### src/rtl/iot_sensor_pkg.sv
// Shared types and constants for the IoT sensor packet framer path.
package iot_sensor_pkg;

  localparam logic [7:0]  PKT_SYNC_DEFAULT = 8'hAA;
  localparam int unsigned PKT_NUM_BYTES    = 9;
  localparam logic [3:0]  PKT_CHKSUM_IDX   = 4'd8;

  typedef enum logic {PB_IDLE, PB_EMIT} pkt_build_state_e;

  // True for byte indices that exist in a packet (0..PKT_NUM_BYTES-1).
  function automatic logic pkt_idx_valid(input logic [3:0] idx);
    return 32'(idx) < PKT_NUM_BYTES;
  endfunction

  // True for the bytes folded into the checksum (header through timestamp).
  function automatic logic pkt_idx_in_chksum(input logic [3:0] idx);
    return (idx != 4'd0) && (idx < PKT_CHKSUM_IDX);
  endfunction

endpackage

### src/rtl/sensor_packet_builder.sv
// Frames one sensor sample into a 9-byte packet (sync, header, data, timestamp, XOR checksum)
// and streams it out one byte per valid/ready handshake.
module sensor_packet_builder
  import iot_sensor_pkg::*;
#(
  parameter logic [7:0] PKT_SYNC = PKT_SYNC_DEFAULT
) (
  input  logic        clk_i,
  input  logic        rst_i,
  input  logic        enable_i,
  input  logic        sample_valid_i,
  output logic        sample_ready_o,
  input  logic [3:0]  sensor_type_i,
  input  logic [15:0] sensor_data_i,
  input  logic [31:0] timestamp_i,
  output logic [7:0]  byte_out_o,
  output logic        byte_valid_o,
  input  logic        byte_ready_i,
  output logic        byte_last_o,
  output logic [15:0] packets_sent_o,
  output logic        busy_o
);

  pkt_build_state_e state_q, state_d;
  logic [3:0]  idx_q, idx_d;
  logic [7:0]  chk_q, chk_d;
  logic [3:0]  seq_q, seq_d;
  logic [15:0] pkts_q, pkts_d;
  logic [3:0]  type_q, type_d;
  logic [15:0] data_q, data_d;
  logic [31:0] ts_q, ts_d;
  logic [7:0]  emit_byte;
  logic        xfer;

  always_comb begin
    emit_byte = 8'h00;
    case (idx_q)
      4'd0:    emit_byte = PKT_SYNC;
      4'd1:    emit_byte = {type_q, seq_q};
      4'd2:    emit_byte = data_q[15:8];
      4'd3:    emit_byte = data_q[7:0];
      4'd4:    emit_byte = ts_q[31:24];
      4'd5:    emit_byte = ts_q[23:16];
      4'd6:    emit_byte = ts_q[15:8];
      4'd7:    emit_byte = ts_q[7:0];
      4'd8:    emit_byte = chk_q;
      default: emit_byte = 8'h00;
    endcase
  end

  assign busy_o         = (state_q == PB_EMIT);
  assign byte_valid_o   = busy_o;
  assign byte_out_o     = busy_o ? emit_byte : 8'h00;
  assign byte_last_o    = byte_valid_o && (idx_q == PKT_CHKSUM_IDX);
  assign packets_sent_o = pkts_q;
  assign xfer           = byte_valid_o && byte_ready_i;

  always_comb begin
    state_d        = state_q;
    idx_d          = idx_q;
    chk_d          = chk_q;
    seq_d          = seq_q;
    pkts_d         = pkts_q;
    type_d         = type_q;
    data_d         = data_q;
    ts_d           = ts_q;
    sample_ready_o = 1'b0;

    case (state_q)
      PB_IDLE: begin
        sample_ready_o = enable_i;
        if (sample_valid_i && enable_i) begin
          type_d  = sensor_type_i;
          data_d  = sensor_data_i;
          ts_d    = timestamp_i;
          idx_d   = 4'd0;
          chk_d   = 8'h00;
          state_d = PB_EMIT;
        end
      end
      PB_EMIT: begin
        // enable_i is deliberately ignored here so a started packet is never truncated.
        if (!pkt_idx_valid(idx_q)) begin
          state_d = PB_IDLE;
          idx_d   = 4'd0;
        end else if (xfer) begin
          if (pkt_idx_in_chksum(idx_q)) begin
            chk_d = chk_q ^ emit_byte;
          end
          if (idx_q == PKT_CHKSUM_IDX) begin
            seq_d   = seq_q + 4'd1;
            pkts_d  = pkts_q + 16'd1;
            idx_d   = 4'd0;
            state_d = PB_IDLE;
          end else begin
            idx_d = idx_q + 4'd1;
          end
        end
      end
      default: state_d = PB_IDLE;
    endcase
  end

  always_ff @(posedge clk_i or posedge rst_i) begin
    if (rst_i) begin
      state_q <= PB_IDLE;
      idx_q   <= 4'd0;
      chk_q   <= 8'h00;
      seq_q   <= 4'd0;
      pkts_q  <= 16'd0;
      type_q  <= 4'd0;
      data_q  <= 16'd0;
      ts_q    <= 32'd0;
    end else begin
      state_q <= state_d;
      idx_q   <= idx_d;
      chk_q   <= chk_d;
      seq_q   <= seq_d;
      pkts_q  <= pkts_d;
      type_q  <= type_d;
      data_q  <= data_d;
      ts_q    <= ts_d;
    end
  end

endmodule

### config.mk
export PLATFORM = ihp-sg13g2
export DESIGN_NAME = sensor_packet_builder
export DESIGN_NICKNAME = d
export VERILOG_FILES = /design/src/rtl/iot_sensor_pkg.sv /design/src/rtl/sensor_packet_builder.sv
export SDC_FILE = /design/constraint.sdc
export NUM_CORES = 1
export LEC_CHECK = 0
export ABC_AREA = 1
export BUFFER_PORTS_ARGS = -buffer_cell sg13g2_buf_2
export CAP_MARGIN = 20
export CORE_MARGIN = 30
export CORE_UTILIZATION = 30
export DETAILED_ROUTE_END_ITERATION = 6
export PLACE_DENSITY = 0.56
export RECOVER_POWER = 100
export SLEW_MARGIN = 20
export SYNTH_ARGS = -nofsm -noshare
export SYNTH_HDL_FRONTEND = slang
export SYNTH_SLANG_ARGS = --single-unit
### constraint.sdc
create_clock -name clk_i -period 3.2 [get_ports clk_i]
set_clock_uncertainty 0.2 [all_clocks]
set_input_delay 0.64 -clock clk_i [delete_from_list [all_inputs] [get_ports clk_i]]
set_output_delay 0.64 -clock clk_i [all_outputs]
set_load 0.03 [all_outputs]
== Word-level counts from Yosys, hierarchy flattened ==
Cells that the tools add are included.

* Bits in registers: 85
* Input port bits: 57
* Output and inout bits: 28
* Logic and storage cells: 56

* $add $sub $neg: 3
* Order comparisons: 2
* Equal/unequal tests: 13
* Mux-type cells: 18
* Bitwise operators: 2
* Reductions and logical operators: 10

{| class="wikitable"
|+ Operators with widths
! kind !! number
|-
| $pmux W8 S9 || 1
|-
| $mux W8 || 5
|-
| $add A16 B1 Y16 const B || 1
|-
| $eq A4 B3 Y1 const B || 4
|-
| $mux W4 || 4
|-
| $pmux W8 S2 || 1
|-
| $add A4 B1 Y4 const B || 2
|-
| $eq A4 B2 Y1 const B || 2
|-
| $lt A4 B4 Y1 const B || 2
|-
| $pmux W4 S2 || 1
|-
| $reduce_and A4 Y1 || 2
|-
| $xor A8 B8 Y8 || 1
|-
| $ne A2 B1 Y1 const B || 3
|-
| $mux W1 || 5
|-
| $eq A4 B1 Y1 const B || 1
|-
| $eq A4 B4 Y1 const B || 1
|-
| $logic_and A1 B1 Y1 || 4
|-
| $logic_not A4 Y1 || 1
|-
| $reduce_and A2 Y1 || 2
|-
| $reduce_bool A4 Y1 || 1
|-
| $ne A3 B3 Y1 const B || 1
|-
| $ne A2 B2 Y1 const B || 1
|-
| $pmux W1 S2 || 1
|-
| $not A1 Y1 || 1
|}

== Depth between registers and ports, before layout ==
Gate-level depths: netlist (run 1).

* Depth after elaboration: 7
* Mapped depth: 11
* Mapped depth without buffers: 11

== Worst setup path before layout (run 1) ==
Ideal clock, no wire load.

* Path kind: input to register
* Start: input enable_i
* End: register ts_q[1]
* Library setup time: 118 ps
* Arrival: 1,582 ps
* Data required time: 2,882 ps
* Path slack: 1,300 ps
* Stages on the path: 5
* Path buffers: 2
* Path through: nor2b_1 nand2_1 buf_1 buf_1 mux2_1

* Longest elaborated chain between the ends: 2

{| class="wikitable"
|+ RTL lines
! what !! RTL line !! RTL
|-
| start, declared || sensor_packet_builder.sv:10 || <nowiki>input logic enable_i,</nowiki>
|-
| $logic_and A1 B1 Y1 || sensor_packet_builder.sv:72 || <nowiki>if (sample_valid_i && enable_i) begin</nowiki>
|-
| $reduce_and A2 Y1 (no source line) || n/a ||
|-
| end signal, assigned || sensor_packet_builder.sv:122 || <nowiki>ts_q <= ts_d;</nowiki>
|-
| end, declared || sensor_packet_builder.sv:31 || <nowiki>logic [31:0] ts_q, ts_d;</nowiki>
|}

No other way between the ends.
A chain may end at the register's enable or synchronous reset.

== Worst setup path after layout (run 1) ==
* Start: register idx_q[2]
* End: output byte_out_o[3]

* Longest elaborated chain between the ends: 3
* Elaborated cells between the ends (all ways): 11
* Those cells by class: eq/ne (8); mux (2); reduce/logical (1)

{| class="wikitable"
|+ RTL lines
! what !! RTL line !! RTL
|-
| start, declared || sensor_packet_builder.sv:25 || <nowiki>logic [3:0] idx_q, idx_d;</nowiki>
|-
| start signal, assigned || sensor_packet_builder.sv:116 || <nowiki>idx_q <= idx_d;</nowiki>
|-
| $eq A4 B4 Y1, or another cell as far along || sensor_packet_builder.sv:37 || <nowiki>case (idx_q)</nowiki>
|-
| $pmux W8 S9 (*) || sensor_packet_builder.sv:37 ||
|-
| $mux W8 (*) || sensor_packet_builder.sv:53 || <nowiki>assign byte_out_o = busy_o ? emit_byte : 8'h00;</nowiki>
|-
| end, declared || sensor_packet_builder.sv:16 || <nowiki>output logic [7:0] byte_out_o,</nowiki>
|}

Mark *: on every way between the ends. The rest lies on a longest branch, timed or not.

==> flow_metrics.env, run 1 <==
export IMPL_status="finished, violations left"
export IMPL_violations="fanout limit"
export IMPL_synth_area_sq_um=7170
export IMPL_coreArea_sq_um=23300
export IMPL_start_util_pct=30.8
export IMPL_p_comb_share_pct=22.5
export IMPL_crit_type="flip-flop to primary output"
export IMPL_avgViaCountPerCell=5.76
export IMPL_grt_ovfl_total=0
export IMPL_yosysSeqAreaShare_pct=58.1
export IMPL_instances_no_fill=510
export IMPL_grt_pass1_wl_mm=23.2
export IMPL_fanout_violations=1
export IMPL_syn_inst=382
export IMPL_required_ps=2360
export IMPL_powerDensity_nw_per_um2=485
export IMPL_yosys_top_cells_area="dfrbpq_1, mux2_1, nand2_1"
export IMPL_cts_max_path_buffers=2
export IMPL_nets=558
export IMPL_synth_seq_cells=85
export IMPL_io_pins=85
export IMPL_layout_setup_ws_ps=794
export IMPL_p_int_mw=3.19
export IMPL_wl_metal4_um=155
export IMPL_die_h_um=215
export IMPL_num_vias=2938
export IMPL_wl_metal2_mm=8.39
export IMPL_place_area_sq_um=8050
export IMPL_setup_tns_ps=0
export IMPL_ctsHoldBuffers=0
export IMPL_drc=0
export IMPL_fillers=1491
export IMPL_finalSetupViolations=0
export IMPL_worstSetupEndpointType="primary output"
export IMPL_path_max_fanout=5
export IMPL_vdd_ir_drop_max_uv=7020
export IMPL_multi_input_area_sq_um=2690
export IMPL_wl_per_cell_um=30.7
export IMPL_ys_warnings_count=1
export IMPL_numCtsBuffers=17
export IMPL_clkPwrFrac_pct=25.9
export IMPL_die_area_sq_um=46100
export IMPL_drt_iter0_drc=82
export IMPL_utilization_pct=37.6
export IMPL_synth_largest_area_cell="dfrbpq_1"
export IMPL_final_common_cell="dfrbpq_1"
export IMPL_preCtsSetupSlack_ps=1010
export IMPL_cp_start_kind="flip-flop"
export IMPL_swShare_pct=25.0
export IMPL_post_cts_repair_setup_buffers=0
export IMPL_cts_root_buffer="buf_8"
export IMPL_path_clk_slew_ps=30
export IMPL_whs_ps=85.4
export IMPL_place_congestion=0.498
export IMPL_synth_fp_nets=439
export IMPL_period_needed_ps=2410
export IMPL_fin_crit_sh_pct=75.2
export IMPL_antenna_found_initial=0
export IMPL_clock_sinks=85
export IMPL_leakage_nw=956
export IMPL_grt_max_degree=17
export IMPL_syn_to_final_growth_pct=22.2
export IMPL_tap_cells=0
export IMPL_grt_pass1_vias=3240
export IMPL_wl_metal3_mm=7.10
export IMPL_dp_hpwl_mm=12.8
export IMPL_first_pass_iters=4
export IMPL_max_slew_margin_pct=87.7
export IMPL_hold_viol=0
export IMPL_die_w_um=215
export IMPL_design_power_total_mw=4.25
export IMPL_synth_top_area_share_pct=58.1
export IMPL_cts_max_level=4
export IMPL_routed_wl_mm=15.6
export IMPL_seqPwrFrac_pct=51.5
export IMPL_diodes=0
export IMPL_rows=40
export IMPL_syn_area_per_cell_sq_um=18.8
export IMPL_holdCritPathClass="flip-flop to flip-flop"
export IMPL_worstMarginPinSlew_ps=307
export IMPL_crit_arrival_ps=1570
export IMPL_maxCapViolations=0
export IMPL_drive_gt1_share_pct=14.9
export IMPL_p_sw_mw=1.06
export IMPL_clock_latency_ps=300
export IMPL_port_buffers=84
export IMPL_tritoncts="built"
export IMPL_slew_viol_final=0
export IMPL_yosysUniqueCellTypes=24
export IMPL_ant_nets=0
export IMPL_seq_area_sq_um=4160
export IMPL_layout_common_cells="dfrbpq_1, buf_2, buf_1"
export IMPL_rsz0062_at_grt="false"
export IMPL_grt_use_total_pct=4.64
export IMPL_post_cts_resized=0
export IMPL_final_area_sq_um=8770
export IMPL_place_inst=482
export IMPL_fmax_ghz=0.416
## synthesized netlist by cell type
master and count:
xnor2_1 14, o21ai_1 5, nor2_2 6, nand2b_1 1, dfrbpq_1 85, xor2_1 5, mux2_1 44, inv_2 1
nor3_1 7, nand4_1 7, and2_1 8, nand2_1 42, inv_1 37, nor2_1 30, a21o_1 2, nor2b_1 17
a22oi_1 15, nor4_1 2, nand2_2 4, a221oi_1 1, nand3_1 12, nor3_2 3, a21oi_1 24, buf_1 10
## power groups by stage
stage	clock, mW	sequential, mW	combinational (mW)
3_3_place_gp	0	2.21	0.993
4_1_cts	1.12	2.20	1.01
6_report	1.10	2.19	0.959
3_5_place_dp	0	2.21	1.01
2_1_floorplan	0	2.17	0.693
5_1_grt	1.16	2.24	1.07
## registers in the layout, indices dropped and copies added, names as in the netlist
| signal | count |
|---|---|
| chk_q | 8 |
| type_q | 4 |
| seq_q | 4 |
| busy_o | 1 |
| ts_q | 32 |
| idx_q | 4 |
| packets_sent_o | 16 |
| data_q | 16 |
## layout make-up
cell class	count	area share, %
clock buffer	17	8.55
clock inverter	11	0.683
inverter	38	2.36
multi-input combinational	249	30.7
sequential	85	47.5
timing repair buffer	110	10.2
## worst max-delay path: stages, from the launching register on
cell	delay, ps
dfrbpq_1	210
inv_1	60
nor2_1	130
nand2_1	200
inv_1	160
a22oi_1	140
nand4_1	90
and2_1	110
buf_1	160
## path summary, 6_finish.rpt
check / to / from / cells past startpoint / slack [ps]
worst max-delay path: byte_out_o[3] / idx_q[2]$_DFFE_PP0P_ / 8 / 790
worst min-delay path: seq_q[3]$_DFFE_PP0P_ / seq_q[3]$_DFFE_PP0P_ / 1 / 90
worst max register to register: seq_q[3]$_DFFE_PP0P_ / idx_q[0]$_DFFE_PP0P_ / 9 / 1080
worst min register to register: seq_q[3]$_DFFE_PP0P_ / seq_q[3]$_DFFE_PP0P_ / 1 / 90
max in group asynchronous: ts_q[24]$_DFFE_PP0P_ / rst_i / 5 / 1640
min in group asynchronous: packets_sent_o[7]$_DFFE_PP0P_ / rst_i / 2 / 440
## cells by family after synthesis
logic type,share of synthesized area (%)
compound gates,6.49
xor+xnor,3.85
buf+inv,3.92
flops,58.1
simple gates,16.5
mux,11.1
## metal layers
layer   up-vias  track usage, %  part of all wire, %
Metal1     1591               -                    -
Metal2     1314            11.4                   54
Metal3       33            7.54                   45
Metal4        0               0                 0.99
Metal5        -               0                    0
No activity file was read; power rests on OpenSTA's default activity.
==> run 2, diff against run 1 <==
clock period = 2.5 ns   (was 3.2 ns; I/O delays follow)
==> run 2 against run 1 <==
Core utilization is essentially flat. Sequential power up 28%. Largest cell class unchanged. Wire length grew 1.6%. First-iteration DRC count up 67%. Critical path depth is 2 higher. Flip-flop and latch count unchanged. Combinational power increased by 28%. Clock-buffer cell count unchanged. Global-route usage grew 0.12 points. Sequential share of layout area is essentially flat. Via count is 2.7% higher. The run still ends with fanout limit unresolved.
==> flow_metrics.env, run 2 (same netlist as run 1, synthesis figures left out) <==
export IMPL_multi_input_area_sq_um=2690
export IMPL_design_power_total_mw=5.47
export IMPL_fillers=1501
export IMPL_violations="fanout limit"
export IMPL_post_cts_resized=0
export IMPL_top_register="ts_q"
export IMPL_io_pins=85
export IMPL_leakage_nw=955
export IMPL_largest_reg_flops=32
export IMPL_vdd_ir_drop_max_uv=15400
export IMPL_rows=40
export IMPL_cp_start_kind="flip-flop"
export IMPL_powerDensity_nw_per_um2=624
export IMPL_ctsHoldBuffers=0
export IMPL_place_congestion=0.505
export IMPL_clock_latency_ps=300
export IMPL_syn_to_final_growth_pct=22.2
export IMPL_numCtsBuffers=17
export IMPL_die_w_um=215
export IMPL_slew_viol_final=0
export IMPL_layout_common_cells="dfrbpq_1, buf_2, buf_1"
export IMPL_status="finished, violations left"
export IMPL_coreArea_sq_um=23300
export IMPL_avgViaCountPerCell=5.92
export IMPL_cts_root_buffer="buf_8"
export IMPL_whs_ps=84.3
export IMPL_routed_wl_mm=15.9
export IMPL_cts_max_path_buffers=2
export IMPL_grt_pass1_vias=3256
export IMPL_hold_viol=0
export IMPL_wl_metal3_mm=7.18
export IMPL_grt_ovfl_total=0
export IMPL_crit_type="flip-flop to primary output"
export IMPL_ant_nets=0
export IMPL_worstMarginPinSlew_ps=280
export IMPL_utilization_pct=37.6
export IMPL_path_clk_slew_ps=30
export IMPL_max_slew_margin_pct=88.8
export IMPL_path_max_fanout=5
export IMPL_worstSetupEndpointType="primary output"
export IMPL_fin_crit_sh_pct=90.8
export IMPL_crit_arrival_ps=1570
export IMPL_rsz0062_at_grt="false"
export IMPL_antenna_found_initial=0
export IMPL_tritoncts="built"
export IMPL_die_area_sq_um=46100
export IMPL_cts_max_level=4
export IMPL_wl_metal2_mm=8.50
export IMPL_drc=0
export IMPL_num_vias=3017
export IMPL_required_ps=1800
export IMPL_wl_metal4_um=205
export IMPL_fmax_ghz=0.440
export IMPL_seq_area_sq_um=4160
export IMPL_port_buffers=84
export IMPL_first_pass_iters=4
export IMPL_start_util_pct=30.8
export IMPL_nets=558
export IMPL_dp_hpwl_mm=12.9
export IMPL_final_common_cell="dfrbpq_1"
export IMPL_post_cts_repair_setup_buffers=0
export IMPL_maxCapViolations=0
export IMPL_fanout_violations=1
export IMPL_drive_gt1_share_pct=15.1
export IMPL_tap_cells=0
export IMPL_clock_sinks=85
export IMPL_grt_use_total_pct=4.75
export IMPL_wl_per_cell_um=31.1
export IMPL_period_needed_ps=2270
export IMPL_diodes=0
export IMPL_die_h_um=215
export IMPL_drt_iter0_drc=137
export IMPL_finalSetupViolations=0
export IMPL_grt_max_degree=17
export IMPL_grt_pass1_wl_mm=23.5
export IMPL_holdCritPathClass="flip-flop to flip-flop"
export IMPL_setup_tns_ps=0
[run 2: cell types whose count changed in the layout (fill, tap and decap cells not counted)]
cell / delta
buf_1: -1
buf_2: +1
[run 2: path summary, 6_finish.rpt]
path                                           start                             to  slack (ps)  cells after the start
worst max-delay path            idx_q[0]$_DFFE_PP0P_                  byte_out_o[4]         230                     10
worst min register to register  seq_q[3]$_DFFE_PP0P_           seq_q[3]$_DFFE_PP0P_          80                      1
worst max register to register  idx_q[0]$_DFFE_PP0P_           seq_q[3]$_DFFE_PP0P_         390                      9
min in group asynchronous                      rst_i  packets_sent_o[7]$_DFFE_PP0P_         330                      2
worst min-delay path            seq_q[3]$_DFFE_PP0P_           seq_q[3]$_DFFE_PP0P_          80                      1
max in group asynchronous                      rst_i           ts_q[30]$_DFFE_PP0P_        1050                      5
[run 2: layer usage]
layer	share of wire (%)	track usage (%)	up-vias
Metal1	-	-	1593
Metal2	53	11.7	1374
Metal3	45	7.73	50
Metal4	1.3	0.0192	0
Metal5	0	0	-
[run 2: area by class of cell]
cell class	instances	share of cell area, %
clock inverter	11	0.683
sequential	85	47.5
timing repair buffer	110	10.3
multi-input combinational	249	30.6
inverter	38	2.36
clock buffer	17	8.55
[run 2: per-stage QoR]
step,setup WS (ps),area [sq um],cells
finish,229,8770,510
global route,55.7,8770,510
CTS,216,8870,510
detailed placement,564,8060,482
global placement,586,8060,482
floorplan,121,7170,382
[run 2: power breakdown]
part           internal, mW  switching (mW)
registers              2.59           0.225
logic                 0.523           0.711
clock network         0.971           0.449
[run 2: worst max-delay path, cell delays in order, from the launching register on]
cell and delay, ps:
dfrbpq_1 200, inv_1 70, nor2_1 130, nand2_1 190, inv_1 160, nand2_1 70, nand2_1 50, a21oi_1 50
nand4_1 90, and2_1 100, buf_1 160
==> run 3, diff against run 2 <==
BUFFER_PORTS_ARGS = default   (was -buffer_cell sg13g2_buf_2)
DONT_BUFFER_PORTS = 1   (was default)
PLACE_DENSITY = 0.52   (was 0.56)
==> run 3 against run 2 <==
The flow still finishes with violations (fanout limit). Critical path depth shrank 4. Final cell count fell by 16%. Die area is the same. Maximum frequency rose by 3.6%. Clock-buffer cell count is the same. Wire length decreased by 1.4%. Flip-flop and latch count did not move. Core utilization shrank 3.0 points. Sequential power increased by 1%. Design area is 7.9% lower. Critical endpoint is now byte_out_o[6]. Largest power group unchanged.
==> flow_metrics.env, run 3 (same netlist as run 1, synthesis figures left out) <==
export IMPL_grt_ovfl_total=0
export IMPL_diodes=0
export IMPL_status="finished, violations left"
export IMPL_port_buffers=0
export IMPL_layout_setup_ws_ps=309
export IMPL_syn_to_final_growth_pct=12.5
export IMPL_wl_per_cell_um=36.6
export IMPL_maxCapViolations=0
export IMPL_rsz0062_at_grt="false"
export IMPL_swShare_pct=25.1
export IMPL_timing_rr_start="idx_q[0]$_DFFE_PP0P_"
export IMPL_tap_cells=0
export IMPL_place_congestion=0.492
export IMPL_powerDensity_nw_per_um2=665
export IMPL_leakage_nw=991
export IMPL_r2r_setup_slack_ps=380
export IMPL_instances_no_fill=428
export IMPL_cp_start_kind="flip-flop"
export IMPL_fillers=1516
export IMPL_holdPathStages=1
export IMPL_hold_start="seq_q[3]$_DFFE_PP0P_"
export IMPL_antenna_found_initial=0
export IMPL_tritoncts="built"
export IMPL_cts_max_path_buffers=2
export IMPL_worstMarginPinSlew_ps=345
export IMPL_clkPwrFrac_pct=26.3
export IMPL_dp_hpwl_mm=12.8
export IMPL_drc=0
export IMPL_max_slew_margin_pct=86.3
export IMPL_routed_wl_mm=15.7
export IMPL_avgViaCountPerCell=6.39
export IMPL_layout_common_cells="dfrbpq_1, inv_1, nand2_1, mux2_1, nor2_1"
export IMPL_top_register="ts_q"
export IMPL_post_cts_resized=0
export IMPL_utilization_pct=34.6
export IMPL_nets=476
export IMPL_cts_max_level=4
export IMPL_die_h_um=215
export IMPL_die_w_um=215
export IMPL_fmax_ghz=0.456
export IMPL_crit_type="flip-flop to primary output"
export IMPL_clock_latency_ps=300
export IMPL_path_clk_slew_ps=30
export IMPL_reg2reg_depth=9
export IMPL_ant_nets=0
export IMPL_clock_sinks=85
export IMPL_seqPwrFrac_pct=53.2
export IMPL_p_int_mw=4.02
export IMPL_drive_gt1_share_pct=4.91
export IMPL_fin_crit_sh_pct=87.7
export IMPL_required_ps=1800
export IMPL_grt_pass1_wl_mm=22.4
export IMPL_place_inst=400
export IMPL_grt_max_degree=17
export IMPL_preCtsSetupSlack_ps=588
export IMPL_cts_root_buffer="buf_8"
export IMPL_finalSetupViolations=0
export IMPL_p_sw_mw=1.35
export IMPL_setup_tns_ps=0
export IMPL_final_common_cell="dfrbpq_1"
export IMPL_rows=40
export IMPL_vdd_ir_drop_max_uv=6690
export IMPL_path_max_fanout=5
export IMPL_coreArea_sq_um=23300
export IMPL_numCtsBuffers=17
export IMPL_ctsHoldBuffers=0
export IMPL_min_to="seq_q[3]$_DFFE_PP0P_"
export IMPL_p_comb_share_pct=20.5
export IMPL_drt_iter0_drc=64
export IMPL_period_needed_ps=2190
export IMPL_violations="fanout limit"
export IMPL_grt_pass1_vias=2961
export IMPL_hold_viol=0
export IMPL_grt_use_total_pct=4.61
export IMPL_die_area_sq_um=46100
export IMPL_slew_viol_final=0
export IMPL_post_cts_repair_setup_buffers=0
export IMPL_first_pass_iters=4
export IMPL_worstSetupEndpointType="primary output"
export IMPL_worstSetupStartpoint="idx_q[0]$_DFFE_PP0P_"
export IMPL_largest_reg_flops=32
export IMPL_io_pins=85
export IMPL_num_vias=2736
export IMPL_fanout_violations=1
export IMPL_crit_arrival_ps=1490
export IMPL_holdCritPathClass="flip-flop to flip-flop"
export IMPL_r2r_end="packets_sent_o[3]$_DFFE_PP0P_"
export IMPL_start_util_pct=30.8
==> run 3: changes by cell type in the layout (fill, tap and decap cells not counted) <==
cell / before / now
buf_2: 56 / 0
buf_1: 54 / 28
==> run 3: power by group through the flow <==
stage                     combinational [mW]  clock (mW)  sequential (mW)
after floorplan                        0.887           0             2.78
after global placement                  1.11           0             2.89
after detailed placement                1.12           0             2.88
after CTS                               1.13        1.44             2.87
after global routing                    1.23        1.48             2.91
final                                   1.10        1.41             2.85
==> run 3: area by class of cell <==
cell class | instances | area, sq um | share of cell area, %
multi-input cells | 249 | 2690 | 33.3
repair buffers | 28 | 203 | 2.52
clock inverters | 11 | 59.9 | 0.742
inverters | 38 | 207 | 2.56
clock buffers | 17 | 749 | 9.29
flip-flops and latches | 85 | 4160 | 51.6
==> run 3: critical path: stages, from the launching register on <==
cell and delay, ps:
dfrbpq_1 200, nor2_1 110, nand2_1 130, nor2_1 270
and2_1 150, nor4_1 50, a21oi_1 280
==> run 3: how the worst max path moves through the flow <==
stage / end / slack, ps / cells past startpoint
after global routing: packets_sent_o[3]$_DFFE_PP0P_ / 80 / 9
after CTS: byte_out_o[6] / 270 / 6
after detailed placement: byte_out_o[6] / 590 / 6
after global placement: ts_q[0]$_DFFE_PP0P_ / 610 / 6
final: byte_out_o[6] / 310 / 6
after floorplan: busy_o$_DFF_PP0_ / 120 / 1
==> run 3: through the flow <==
stage                     hold WS (ps)  area [sq um]  total power, mW
final                             83.4          8070             5.36
after global routing              71.2          8070             5.62
after CTS                         84.3          8120             5.43
after detailed placement          75.0          7310             4.00
after global placement            81.5          7310             4.00
after floorplan                   61.2          7170             3.66
==> run 3: metal layers <==
layer / GRT usage [%] / vias to the layer above / wire, um
Metal5: 0 / - / 0
Metal4: 0.0287 / 0 / 212
Metal3: 8.02 / 42 / 7460
Metal2: 10.7 / 1273 / 7980
Metal1: - / 1421 / -
